`src/rtl/lfsr_pkg.sv`:
```
// -----------------------------------------------------------------------------
// lfsr_pkg
// Shared helpers for the Fibonacci LFSR generator.
//   lfsr_shift  : one single-bit shift step (LSB-in, shifts toward MSB)
//   lockup_val  : the fixed-point state for a given width / feedback polarity
//   width_mask  : all-ones mask of the low 'width' bits
//   MAXLEN_TAPS : maximal-length tap masks for widths 3..32, bit i = state[i]
// Optional feature macro (used by lfsr_gen): LFSR_LOCKUP_RECOVER_EN
// -----------------------------------------------------------------------------
package lfsr_pkg;

    // Maximal-length tap masks, indexed by width. Bit positions are 0-based.
    localparam logic [31:0] MAXLEN_TAPS [3:32] = '{
        32'h0000_0006, 32'h0000_000C, 32'h0000_0014, 32'h0000_0030,  // 3..6
        32'h0000_0060, 32'h0000_00B8, 32'h0000_0110, 32'h0000_0240,  // 7..10
        32'h0000_0500, 32'h0000_0829, 32'h0000_100D, 32'h0000_2015,  // 11..14
        32'h0000_6000, 32'h0000_D008, 32'h0001_2000, 32'h0002_0400,  // 15..18
        32'h0004_0023, 32'h0009_0000, 32'h0014_0000, 32'h0030_0000,  // 19..22
        32'h0042_0000, 32'h00E1_0000, 32'h0120_0000, 32'h0200_0023,  // 23..26
        32'h0400_0013, 32'h0900_0000, 32'h1400_0000, 32'h2000_0029,  // 27..30
        32'h4800_0000, 32'h8020_0003                                  // 31..32
    };

    // Low 'width' bits set; width=32 wraps 1<<32 to 0, and 0-1 is all-ones.
    function automatic logic [31:0] width_mask(input int unsigned width);
        return (32'd1 << width) - 32'd1;
    endfunction

    // One Fibonacci step. The caller masks the result to its own width,
    // since the shifted-out MSB lands above the active field.
    function automatic logic [31:0] lfsr_shift(input logic [31:0] state,
                                               input logic [31:0] taps,
                                               input logic        xnor_fb);
        logic fb;
        fb = (^(state & taps)) ^ xnor_fb;
        return {state[30:0], fb};
    endfunction

    // XNOR feedback locks at all-ones, XOR feedback locks at all-zeros.
    function automatic logic [31:0] lockup_val(input int unsigned width,
                                               input logic        xnor_fb);
        return xnor_fb ? width_mask(width) : 32'd0;
    endfunction

endpackage

```
`src/rtl/lfsr_step_comb.sv`:
```
// -----------------------------------------------------------------------------
// lfsr_step_comb
// Purely combinational STEP-deep unrolled LFSR shift chain.
// Ports:
//   state_i  in  WIDTH  current state
//   state_o  out WIDTH  state after STEP single-bit shifts
// -----------------------------------------------------------------------------
module lfsr_step_comb
    import lfsr_pkg::*;
#(
    parameter int             WIDTH   = 9,
    parameter logic [WIDTH-1:0] TAPS  = 9'h110,
    parameter bit             XNOR_FB = 1'b1,
    parameter int             STEP    = 1
) (
    input  logic [WIDTH-1:0] state_i,
    output logic [WIDTH-1:0] state_o
);

    localparam logic [31:0] MASK   = width_mask(WIDTH);
    localparam logic [31:0] TAPS32 = 32'(TAPS);

    // chain[k] = state after k shifts, carried at 32 bits with the upper
    // bits kept zero by masking each stage.
    logic [31:0] chain [0:STEP];

    assign chain[0] = 32'(state_i);

    generate
        for (genvar gi = 0; gi < STEP; gi++) begin : g_stage
            assign chain[gi+1] = lfsr_shift(chain[gi], TAPS32, XNOR_FB) & MASK;
        end
        if (WIDTH < 32) begin : g_pad
            // Upper bits are always zero; fold them so they are not left dangling.
            logic unused_hi;
            assign unused_hi = ^chain[STEP][31:WIDTH];
        end
    endgenerate

    assign state_o = chain[STEP][WIDTH-1:0];

endmodule

```
`src/rtl/lfsr_gen.sv`:
```
// -----------------------------------------------------------------------------
// lfsr_gen
// Parametrised Fibonacci LFSR pseudo-random source with enable, run-time seed
// load, start-state wrap detection and measured-period reporting.
// Ports:
//   clk      in   1        rising-edge clock
//   reset    in   1        asynchronous, active-high
//   en       in   1        advance STEP shifts this cycle
//   load     in   1        load seed_in (priority over en)
//   seed_in  in   WIDTH    seed captured on load
//   num      out  WIDTH    current state (registered)
//   wrap     out  1        pulse: state just returned to the start state
//   period   out  WIDTH+1  advances between the last two wrap points
//   lockup   out  1        num equals the lockup value (combinational)
// Optional feature macro: LFSR_LOCKUP_RECOVER_EN -- replaces a lockup seed on
// load, and a lockup state seen under en, with SEED.
// -----------------------------------------------------------------------------
module lfsr_gen
    import lfsr_pkg::*;
#(
    parameter int               WIDTH   = 9,
    parameter logic [WIDTH-1:0] TAPS    = 9'h110,
    parameter bit               XNOR_FB = 1'b1,
    parameter logic [WIDTH-1:0] SEED    = '0,
    parameter int               STEP    = 1
) (
    input  logic             clk,
    input  logic             reset,
    input  logic             en,
    input  logic             load,
    input  logic [WIDTH-1:0] seed_in,
    output logic [WIDTH-1:0] num,
    output logic             wrap,
    output logic [WIDTH:0]   period,
    output logic             lockup
);

    localparam logic [WIDTH-1:0] LOCKUP  = WIDTH'(lockup_val(WIDTH, XNOR_FB));
    localparam logic [WIDTH:0]   CNT_MAX = '1;

    logic [WIDTH-1:0] num_q,    num_d;
    logic [WIDTH-1:0] start_q,  start_d;
    logic [WIDTH:0]   adv_cnt_q, adv_cnt_d;
    logic [WIDTH:0]   period_q, period_d;
    logic             wrap_q,   wrap_d;

    logic [WIDTH-1:0] step_d;
    logic [WIDTH-1:0] seed_sel;
    logic [WIDTH:0]   cnt_inc;

    lfsr_step_comb #(
        .WIDTH   (WIDTH),
        .TAPS    (TAPS),
        .XNOR_FB (XNOR_FB),
        .STEP    (STEP)
    ) u_step (
        .state_i (num_q),
        .state_o (step_d)
    );

    assign lockup = (num_q == LOCKUP);

`ifdef LFSR_LOCKUP_RECOVER_EN
    assign seed_sel = (seed_in == LOCKUP) ? SEED : seed_in;
`else
    assign seed_sel = seed_in;
`endif

    // Saturating increment; also serves as the period value at a wrap.
    assign cnt_inc = (adv_cnt_q == CNT_MAX) ? CNT_MAX : adv_cnt_q + 1'b1;

    always_comb begin
        num_d     = num_q;
        start_d   = start_q;
        adv_cnt_d = adv_cnt_q;
        period_d  = period_q;
        wrap_d    = 1'b0;
        if (load) begin
            num_d     = seed_sel;
            start_d   = seed_sel;
            adv_cnt_d = '0;
        end else if (en) begin
`ifdef LFSR_LOCKUP_RECOVER_EN
            if (lockup) begin
                // Escape the fixed point by restarting the sequence from SEED.
                num_d     = SEED;
                start_d   = SEED;
                adv_cnt_d = '0;
            end else
`endif
            begin
                num_d = step_d;
                if (step_d == start_q) begin
                    wrap_d    = 1'b1;
                    period_d  = cnt_inc;
                    adv_cnt_d = '0;
                end else begin
                    adv_cnt_d = cnt_inc;
                end
            end
        end
    end

    always_ff @(posedge clk or posedge reset) begin
        if (reset) begin
            num_q     <= SEED;
            start_q   <= SEED;
            adv_cnt_q <= '0;
            period_q  <= '0;
            wrap_q    <= 1'b0;
        end else begin
            num_q     <= num_d;
            start_q   <= start_d;
            adv_cnt_q <= adv_cnt_d;
            period_q  <= period_d;
            wrap_q    <= wrap_d;
        end
    end

    assign num    = num_q;
    assign wrap   = wrap_q;
    assign period = period_q;

endmodule

```
`config.mk`:
```
export PLATFORM = ihp-sg13g2
export DESIGN_NAME = lfsr_gen
export DESIGN_NICKNAME = d
export VERILOG_FILES = /design/src/rtl/lfsr_pkg.sv /design/src/rtl/lfsr_step_comb.sv /design/src/rtl/lfsr_gen.sv
export SDC_FILE = /design/constraint.sdc
export NUM_CORES = 1
export LEC_CHECK = 0
export CORE_UTILIZATION = 45
export DETAILED_ROUTE_END_ITERATION = 16
export DONT_BUFFER_PORTS = 1
export GPL_TIMING_DRIVEN = 0
export RECOVER_POWER = 25
export SYNTH_ARGS = -nofsm -noshare
export SYNTH_HDL_FRONTEND = slang
export SYNTH_SLANG_ARGS = --single-unit
export TNS_END_PERCENT = 30
```
`constraint.sdc`:
```
create_clock -name clk -period 3.3 [get_ports clk]
set_input_delay 0.165 -clock clk [delete_from_list [all_inputs] [get_ports clk]]
set_output_delay 0.165 -clock clk [all_outputs]
set_load 0.01 [all_outputs]
```
==> results of run 1 <==
==> report_power, final <==
group          total [mW]  switching (mW)  internal, mW
Sequential          0.682          0.0196         0.662
Combinational      0.0600          0.0360        0.0240
Clock               0.203           0.102         0.101
Total               0.945           0.158         0.787
==> critical path: stages, from the launching register on <==
cell	delay, ns
dfrbpq_1	0.27
xnor2_1	0.13
nand4_1	0.25
nor4_2	0.21
buf_8	0.12
buf_1	0.21
mux2_1	0.21
==> Yosys cell counts, types with 2 or more instances <==
cell type  number  share of area
a21oi_1        14          0.035
and2_1         11          0.027
and3_1          5          0.017
buf_1           8          0.016
buf_2           2         0.0050
dfrbpq_1       39           0.53
inv_1          15          0.022
mux2_1         16          0.080
nand2_1        15          0.030
nand3_1         6          0.015
nand4_1         9          0.027
nor2_1         15          0.030
nor2b_1         3         0.0075
nor3_1          6          0.015
nor4_1          7          0.021
o21ai_1        24          0.060
xnor2_1         7          0.028
xor2_1          2         0.0080
==> final cells by class <==
cell class,count,share of cell area
inverter,15,0.0210
timing repair buffer,17,0.0317
clock inverter,1,0.00140
sequential,39,0.491
clock buffer,9,0.0336
multi-input combinational,146,0.396
buffer,11,0.0256
==> kinds of logic (layout without fill, tap and decap cells) <==
kind of cell              Yosys count  in the layout  share of synthesized area
AOI/OAI and AO/OA                  40             40                      0.101
xor gates and xnor gates            9              9                     0.0359
buffers and inverters              26             53                     0.0499
DFF                                39             39                      0.526
muxes                              16             16                     0.0799
and+or+nand+nor                    81             81                      0.207
==> stage by stage <==
step	cell area (µm²)	power, mW
2_1_floorplan	3630	0.728
3_3_place_gp	3630	0.744
3_5_place_dp	3760	0.750
4_1_cts	3890	0.952
5_1_grt	3890	0.984
6_report	3890	0.945
==> sequential cells by signal (all words and copies together), names as in the netlist <==
| signal | cells |
|---|---|
| adv_cnt_q | 10 |
| wrap | 1 |
| period | 10 |
| num | 9 |
| start_q | 9 |
==> routing by layer <==
metal / vias up / routed length (µm) / global-route usage
Metal1: 819 / - / -
Metal2: 682 / 3390 / 0.156
Metal3: 18 / 3100 / 0.101
Metal4: 0 / 50 / 0
Metal5: - / 0 / 0
==> worst min path at each step <==
stage                     startpoint                endpoint  slack, ns
final                     seed_in[7]      num[7]$_DFFE_PP0P_       0.05
after global routing      seed_in[7]  start_q[7]$_DFFE_PP0P_       0.03
after CTS                 seed_in[7]      num[7]$_DFFE_PP0P_       0.04
after detailed placement  seed_in[7]      num[7]$_DFFE_PP0P_       0.28
after global placement    seed_in[7]  start_q[7]$_DFFE_PP0P_       0.28
after floorplan           seed_in[7]  start_q[7]$_DFFE_PP0P_       0.27
==> flow_summary_export.csv, run 1 <==
group,metric,value,unit
synthesis,synth_area_per_cell,17.2,µm²
worst_hold_path,hp-class,"input pin to flop",
synthesis,yosysWarnings,1,
timing,rsz0062_at_grt,"false",
worst_setup_path,rr_startpoint,"num[3]$_DFFE_PP0P_",
worst_hold_path,hold_depth,2,
timing,clock_skew,0.00549,ns
synthesis,syn_inst,211,
synthesis,synth_ff_type,"dfrbpq_1",
worst_setup_path,rr_endpoint,"period[1]$_DFFE_PP0P_",
worst_setup_path,rrSetupSlack,1.79,ns
flow_run,maxCapViolCount,0,
final_layout,diodes,0,
global_route,grt_first_pass_wirelength,10600,µm
run_status,status,"finished, final reports clean",
timing,slew_headroom,0.901,
clock_network,cts_root_buf,"buf_4",
timing,fmax,0.664,GHz
synthesis,seq_area_frac_synth,0.526,
clock_network,cts_max_level,3,
final_layout,fin_cells,238,
clock_network,cts.repair.resized,0,
pwr,power_density,243,nW/µm²
pwr,irDropWorstVdd,0.00136,V
worst_setup_path,crit_path_start,"num[3]$_DFFE_PP0P_",
final_layout,multiInputGateArea,1540,µm²
die,core,7760,µm²
clock_network,postCtsSetupRepairBufs,0,
die,die-area,15600,µm²
synthesis,yosysUniqueCellTypes,25,
timing,drv_fanout,0,
routing,drt_first_pass_iters,4,
final_layout,area_delta_synth_final,7.14,%
placement,preCtsSetupSlack,1.77,ns
die,die_h,125,µm
placement,place_congestion,0.508,
die,tap_cells,0,
clock_network,cts_sinks,39,
worst_setup_path,crit_path_end,"period[1]$_DFFE_PP0P_",
timing,hold_ws,0.0486,ns
synthesis,ys_ff_latch,39,
timing,slew_violations,0,
routing,vias,1519,
routing,drt_iter0_drc,95,
final_layout,mostFrequentLayoutCells,"dfrbpq_1 (39), buf_1 (25), o21ai_1 (24), inv_1 (16), mux2_1 (16)",
die,pin_count,34,
clock_network,clk_latency,0.23,ns
worst_setup_path,crit_type,"flop to flop",
final_layout,layout-drive-gt1-share,0.0588,
clock_network,clock_path_buffers,2,
timing,period_minus_slack,1.51,ns
global_route,grt_overflow,0,
routing,avgViaCountPerCell,6.38,
pwr,power.leakage,261,nW
worst_setup_path,critPathMaxFanout,8,
clock_network,cts_buffers,9,
global_route,grt_pass1_vias,1604,
final_layout,fillCellCount,436,
worst_setup_path,cp-end-kind,"flop",
clock_network,cts_tree,"built",
timing,finalCritPeriodShare,0.456,
placement,dp_cells,228,
worst_setup_path,crit_required,3.41,ns
timing,hold_violations,0,
placement,io_buffers,0,
clock_network,cts_hold_buf,0,
global_route,grt_max_degree,9,
die,rows,23,
synthesis,synth_nets,224,
routing,wire_per_inst,27.5,µm
final_layout,fin_util,0.502,
routing,drtAntennaViolNets,0,
clock_network,cts.clk_slew.worst_paths,0.04,ns
timing,finalSetupViolCount,0,
routing,drc,0,
timing,final.setup.worst_slack,1.79,ns
die,start_util,0.468,
worst_setup_path,worstPathArrival,1.62,ns
placement,dp_hpwl,4990,µm
synthesis,synthesis.area,3630,µm²
final_layout,final_common_cell,"dfrbpq_1",
die,die_x,125,µm
global_route,grtUsageTotal,0.0625,
worst_setup_path,critical_path.startpoint_type,"flop",
timing,tightestPinTransition,0.248,ns
routing,wirelength,6550,µm
final_layout,fin_nets,252,
worst_setup_path,r2r_cells,6,
timing,timing.setup.tns,0,ns
final_layout,seqCellArea,1910,µm²
global_route,grt_antenna_before_repair,0,
No activity file was read; power rests on OpenSTA's default activity.
==> run 2, diff against run 1 <==
ABC_AREA = 1   (was not set)
clock period = 1.2 ns   (was 3.3 ns; I/O delays follow)
==> flow_summary_export.csv, run 2 <==
group,metric,value,unit
timing,tightestPinTransition,0.241,ns
global_route,grt_first_pass_wirelength,10300,µm
routing,avgViaCountPerCell,5.75,
routing,metal3_length,2860,µm
timing,slew_headroom,0.904,
die,pin_count,34,
synthesis,synth_top_cells_by_count,"nand2_1 (97), dfrbpq_1 (39), inv_1 (14), nand3_1 (14), xnor2_1 (12)",
synthesis,synth_area_per_cell,15.4,µm²
timing,hold_ws,0.0155,ns
clock_network,cts_buffers,9,
timing,clock_skew,0.00534,ns
clock_network,cts_max_level,3,
timing,rsz0062_at_grt,"true",
worst_setup_path,cp_slowest_cell,"dfrbpq_2",
worst_setup_path,path_buf_inv,2,
timing,period_minus_slack,1.22,ns
worst_setup_path,worstPathArrival,1.34,ns
routing,wl_metal4,118,µm
worst_hold_path,hp-class,"input pin to flop",
pwr,power.leakage,235,nW
routing,drc,0,
final_layout,fin_nets,289,
clock_network,cts_root_buf,"buf_4",
placement,place_congestion,0.485,
die,start_util,0.461,
clock_network,clk_latency,0.23,ns
final_layout,area_delta_synth_final,18.8,%
placement,dp_hpwl,4790,µm
timing,hold_violations,0,
worst_setup_path,critPathMaxFanout,8,
timing,finalCritPeriodShare,1.02,
worst_setup_path,cp_top_family,"simple AND/OR/NAND/NOR gates",
worst_setup_path,critical_path.startpoint_type,"flop",
die,core,7640,µm²
synthesis,yosys.area.top_type,"dfrbpq_1",
final_layout,design_area,4180,µm²
timing,fmax,0.819,GHz
routing,drt_iter0_drc,66,
synthesis,synth_nets,241,
clock_network,cts_tree,"built",
routing,wire_per_inst,24.2,µm
clock_network,cts.clk_slew.worst_paths,0.04,ns
synthesis,synthMostInstantiatedCell,"nand2_1",
global_route,grt_max_degree,9,
die,rows,23,
worst_setup_path,crit_required,1.31,ns
timing,drv_fanout,0,
synthesis,synthesis.area,3520,µm²
timing,final.setup.worst_slack,-0.0217,ns
routing,drt-metal2-wl,3680,µm
final_layout,layout-drive-gt1-share,0.171,
pwr,power_density,636,nW/µm²
worst_setup_path,r2r_cells,11,
global_route,grt_antenna_before_repair,0,
final_layout,fillCellCount,449,
synthesis,ys_ff_latch,39,
pwr,irDropWorstVdd,0.00651,V
timing,finalSetupViolCount,8,
synthesis,synthTopCellsByArea,"dfrbpq_1 (54%), nand2_1 (20%), xnor2_1 (4.9%), nand3_1 (3.6%), o21ai_1 (2.8%)",
timing,slew_violations,0,
routing,drt_first_pass_iters,4,
routing,vias,1581,
clock_network,clock_path_buffers,2,
run_status,violations,"setup timing",
die,die_x,123,µm
global_route,grt_pass1_vias,1619,
global_route,grt_overflow,0,
synthesis,yosysWarnings,1,
final_layout,final_common_cell,"nand2_1",
die,die_h,123,µm
routing,drtAntennaViolNets,0,
die,tap_cells,0,
worst_hold_path,hold_depth,3,
worst_setup_path,crit_type,"flop to flop",
placement,post_dp_cell_area,3640,µm²
synthesis,seq_area_frac_synth,0.543,
synthesis,syn_inst,228,
routing,wirelength,6660,µm
final_layout,diodes,0,
global_route,grtUsageTotal,0.0610,
worst_setup_path,worst-path-stages,11,
worst_setup_path,path_cells,"nand2b_1, o21ai_1, nor2_1, nand3b_1, nor2_2, nand2_2, nor2_2, buf_8, buf_16, nand2_1, nand2_1",
synthesis,yosysUniqueCellTypes,24,
flow_run,maxCapViolCount,0,
run_status,status,"finished with violations",
worst_setup_path,slowest_delay,0.24,ns
placement,io_buffers,0,
synthesis,netlist.area_leader.share,0.543,
synthesis,synth_ff_type,"dfrbpq_1",
worst_setup_path,cp-end-kind,"flop",
final_layout,mostFrequentLayoutCells,"nand2_1 (90), dfrbpq_1 (31), buf_1 (27), inv_1 (15)",
clock_network,cts_sinks,39,
die,die-area,15200,µm²
-- run 2: changes by cell type after synthesis, moves of 8 or more --
cell and delta:
a21oi_1 -14, and2_1 -10, mux2_1 -16, nand2_1 +82, nand3_1 +8, nor2_1 -11, o21ai_1 -13
-- run 2: power by group --
| part | switching, mW | internal (mW) | total [mW] |
|---|---|---|---|
| Clock | 0.279 | 0.277 | 0.556 |
| Sequential | 0.0564 | 1.83 | 1.89 |
| Combinational | 0.119 | 0.0965 | 0.215 |
| Total | 0.454 | 2.21 | 2.66 |
-- run 2: timing repair --
item / 4_1_cts / 5_1_grt
endpoints found under the setup margin: 18 / 19
setup buffers: 3 / 9
pin swaps: 2 / 7
resized for setup: 16 / 17
hold buffers: 9 / 0
hold endpoints to repair: 18 / 0
gates cloned: 0 / 0
-- run 2: kinds of logic after synthesis --
logic type	share of synthesized area
buffers and inverters	0.0402
AO/OA/AOI/OAI	0.0325
AND/OR/NAND/NOR	0.323
XOR/XNOR	0.0619
flip-flops	0.543
-- run 2: worst paths after layout --
check | from | end | slack (ns)
max | num[1]$_DFFE_PP0P_ | period[4]$_DFFE_PP0P_ | -0.02
min | en | num[8]$_DFFE_PP0P_ | 0.02
max reg2reg | num[1]$_DFFE_PP0P_ | period[4]$_DFFE_PP0P_ | -0.02
min reg2reg | start_q[4]$_DFFE_PP0P_ | start_q[4]$_DFFE_PP0P_ | 0.30
max in group asynchronous | reset | period[7]$_DFFE_PP0P_ | 0.49
min in group asynchronous | reset | period[8]$_DFFE_PP0P_ | 0.13
-- run 2: cell type report --
| type | count | area (µm²) | share of cell area |
|---|---|---|---|
| Clock inverter | 1 | 5.44 | 0.00130 |
| Timing Repair Buffer | 37 | 452 | 0.108 |
| Inverter | 15 | 83.5 | 0.0200 |
| Multi-Input combinational cell | 168 | 1520 | 0.363 |
| Sequential cell | 39 | 1930 | 0.460 |
| Buffer | 6 | 67.1 | 0.0161 |
| Clock buffer | 9 | 131 | 0.0312 |
-- run 2: metal layers --
metal | track usage | up-vias | part of all wire
Metal1 | - | 843 | -
Metal2 | 0.155 | 714 | 0.55
Metal3 | 0.0962 | 24 | 0.43
Metal4 | 0 | 0 | 0.018
Metal5 | 0 | - | 0
-- run 2: through the flow --
stage                     setup TNS (ns)  total power [mW]  worst slack (ns)  utilization  cells
final                            -0.0668              2.66           -0.0217        0.548    275
after global routing               -1.00              2.75           -0.0772        0.548    275
after CTS                              0              2.66           0.00140        0.523    266
after detailed placement           -2.90              2.08            -0.202        0.476    244
after global placement            -0.979              2.07           -0.0593        0.461    228
after floorplan                        0              2.02             0.145            -    228
-- run 2: worst min-delay path: stages --
cell and delay [ns]:
nor2_2 0.03, nand2_1 0.03, nand3_1 0.07
==> run 3, diff against run 2 <==
CORE_ASPECT_RATIO = 1.1   (was not set)
==> flow_summary_export.csv, run 3 (synthesized netlist as in run 2, its figures left out) <==
group,metric,value,unit
run_status,status,"finished, final reports clean",
global_route,grt_max_degree,9,
clock_network,clock_path_buffers,2,
worst_setup_path,critPathMaxFanout,3,
global_route,use_metal3,0.0952,
timing,drv_fanout,0,
placement,io_buffers,0,
global_route,grtUsageTotal,0.0697,
die,pin_count,34,
routing,drt_first_pass_iters,4,
worst_setup_path,rr_endpoint,"adv_cnt_q[6]$_DFFE_PP0P_",
timing,finalCritPeriodShare,0.992,
routing,vias,1669,
worst_hold_path,holdPathEnd,"num[8]$_DFFE_PP0P_",
timing,hold_ws,0.0172,ns
worst_setup_path,rr_startpoint,"adv_cnt_q[3]$_DFFE_PP0P_",
global_route,grt_overflow,0,
routing,avgViaCountPerCell,5.80,
pwr,power.leakage,233,nW
final_layout,diodes,0,
worst_setup_path,rrSetupSlack,0.01,ns
routing,drt_iter0_drc,89,
die,core,7620,µm²
routing,wirelength,7310,µm
pwr,irDropWorstVdd,0.00589,V
timing,slew_headroom,0.894,
placement,place_congestion,0.474,
worst_setup_path,cp-end-kind,"flop",
clock_network,cts.clk_slew.worst_paths,0.05,ns
timing,rsz0062_at_grt,"true",
timing,fmax,0.840,GHz
routing,drc,0,
worst_hold_path,hp-class,"input pin to flop",
timing,finalSetupViolCount,0,
clock_network,clk_latency,0.23,ns
worst_setup_path,crit_required,1.31,ns
die,start_util,0.462,
worst_setup_path,crit_type,"flop to flop",
final_layout,final_common_cell,"nand2_1",
final_layout,fin_cells,288,
global_route,grt_util_metal2,0.197,
die,die_h,128,µm
clock_network,cts_tree,"built",
final_layout,fillCellCount,408,
clock_network,cts_max_level,3,
routing,wl_metal4,335,µm
final_layout,fin_util,0.574,
global_route,top_usage_layer,"Metal2",
timing,clock_skew,0.00975,ns
final_layout,layout-drive-gt1-share,0.257,
pwr,power_density,616,nW/µm²
global_route,metal4_usage,0,
routing,drtAntennaViolNets,0,
worst_hold_path,hold_start,"en",
timing,tightestPinTransition,0.265,ns
die,die_x,119,µm
flow_run,maxCapViolCount,0,
placement,dp_hpwl,4990,µm
clock_network,cts_buffers,9,
worst_setup_path,r2r_cells,11,
final_layout,mostFrequentLayoutCells,"nand2_1 (70), buf_1 (37), nand2_2 (34), dfrbpq_1 (28)",
placement,dp_cells,244,
global_route,grt_pass1_vias,1715,
die,tap_cells,0,
final_layout,fin_nets,302,
global_route,grt_antenna_before_repair,0,
worst_setup_path,critical_path.startpoint_type,"flop",
die,rows,24,
routing,wire_per_inst,25.4,µm
clock_network,cts_sinks,39,
routing,drt-metal2-wl,4140,µm
timing,hold_violations,0,
worst_hold_path,hold_depth,3,
worst_setup_path,worstPathArrival,1.30,ns
timing,slew_violations,0,
die,die-area,15200,µm²
routing,metal3_length,2830,µm
timing,period_minus_slack,1.19,ns
clock_network,cts_root_buf,"buf_4",
final_layout,area_delta_synth_final,24.3,%
global_route,grt_first_pass_wirelength,11400,µm
## run 3: cell types whose count changed in the layout (fill, tap and decap cells not counted)
| cell | delta |
|---|---|
| buf_2 | +3 |
| dfrbpq_2 | +3 |
| buf_4 | -1 |
| nand2_1 | -20 |
| buf_1 | +10 |
| nand2_2 | +20 |
| inv_1 | -1 |
| dfrbpq_1 | -3 |
| inv_4 | +1 |
| buf_8 | +1 |
## run 3: critical path, stage by stage, from the launching register on
cell	delay (ns)
dfrbpq_2	0.20
inv_2	0.05
nor3_2	0.12
nand3_1	0.14
buf_1	0.10
buf_1	0.06
buf_1	0.07
buf_2	0.07
xor2_1	0.09
nand2_2	0.08
nand2_2	0.04
nand2_1	0.06
## run 3: layout make-up
type	count	area, µm²	area share
Inverter	15	88.9	0.0203
Buffer	6	67.1	0.0153
Clock inverter	1	5.44	0.00124
Sequential cell	39	1930	0.441
Multi-Input combinational cell	168	1590	0.364
Clock buffer	9	131	0.0299
Timing Repair Buffer	50	561	0.128
## run 3: worst max path at each step
stage	cells past startpoint	start	slack, ns	end
5_1_grt	11	num[1]$_DFFE_PP0P_	-0.10	period[1]$_DFFE_PP0P_
3_3_place_gp	6	num[4]$_DFFE_PP0P_	-0.04	period[7]$_DFFE_PP0P_
6_report	11	adv_cnt_q[3]$_DFFE_PP0P_	0.01	adv_cnt_q[6]$_DFFE_PP0P_
2_1_floorplan	8	num[4]$_DFFE_PP0P_	0.14	period[1]$_DFFE_PP0P_
3_5_place_dp	9	num[4]$_DFFE_PP0P_	-0.19	period[0]$_DFFE_PP0P_
4_1_cts	9	num[4]$_DFFE_PP0P_	0.005	period[4]$_DFFE_PP0P_
## run 3: stage by stage
| stage | area, µm² | power (mW) | worst slack (ns) | setup TNS (ns) |
|---|---|---|---|---|
| 3_3_place_gp | 3520 | 2.07 | -0.0399 | -0.365 |
| 4_1_cts | 4160 | 2.69 | 0.00516 | 0 |
| 6_report | 4370 | 2.69 | 0.00959 | 0 |
| 3_5_place_dp | 3640 | 2.08 | -0.195 | -2.89 |
| 2_1_floorplan | 3520 | 2.02 | 0.145 | 0 |
| 5_1_grt | 4370 | 2.79 | -0.104 | -1.12 |
## run 3: repair_timing
item                       CTS  global route
gates resized for setup     18            44
hold buffers                 9             0
pin swaps                    6            10
hold endpoints to repair    18             0
setup endpoints to repair   18            19
cloned                       0             0
setup buffers               25             4
## run 3: power breakdown
group / switching (mW) / internal (mW)
Sequential: 0.0566 / 1.84
Clock: 0.298 / 0.277
Combinational: 0.127 / 0.0992
Total: 0.481 / 2.21
## run 3: routing by layer
metal	part of all wire	vias up
Metal5	0	-
Metal4	0.046	0
Metal3	0.39	47
Metal2	0.57	751
Metal1	-	871
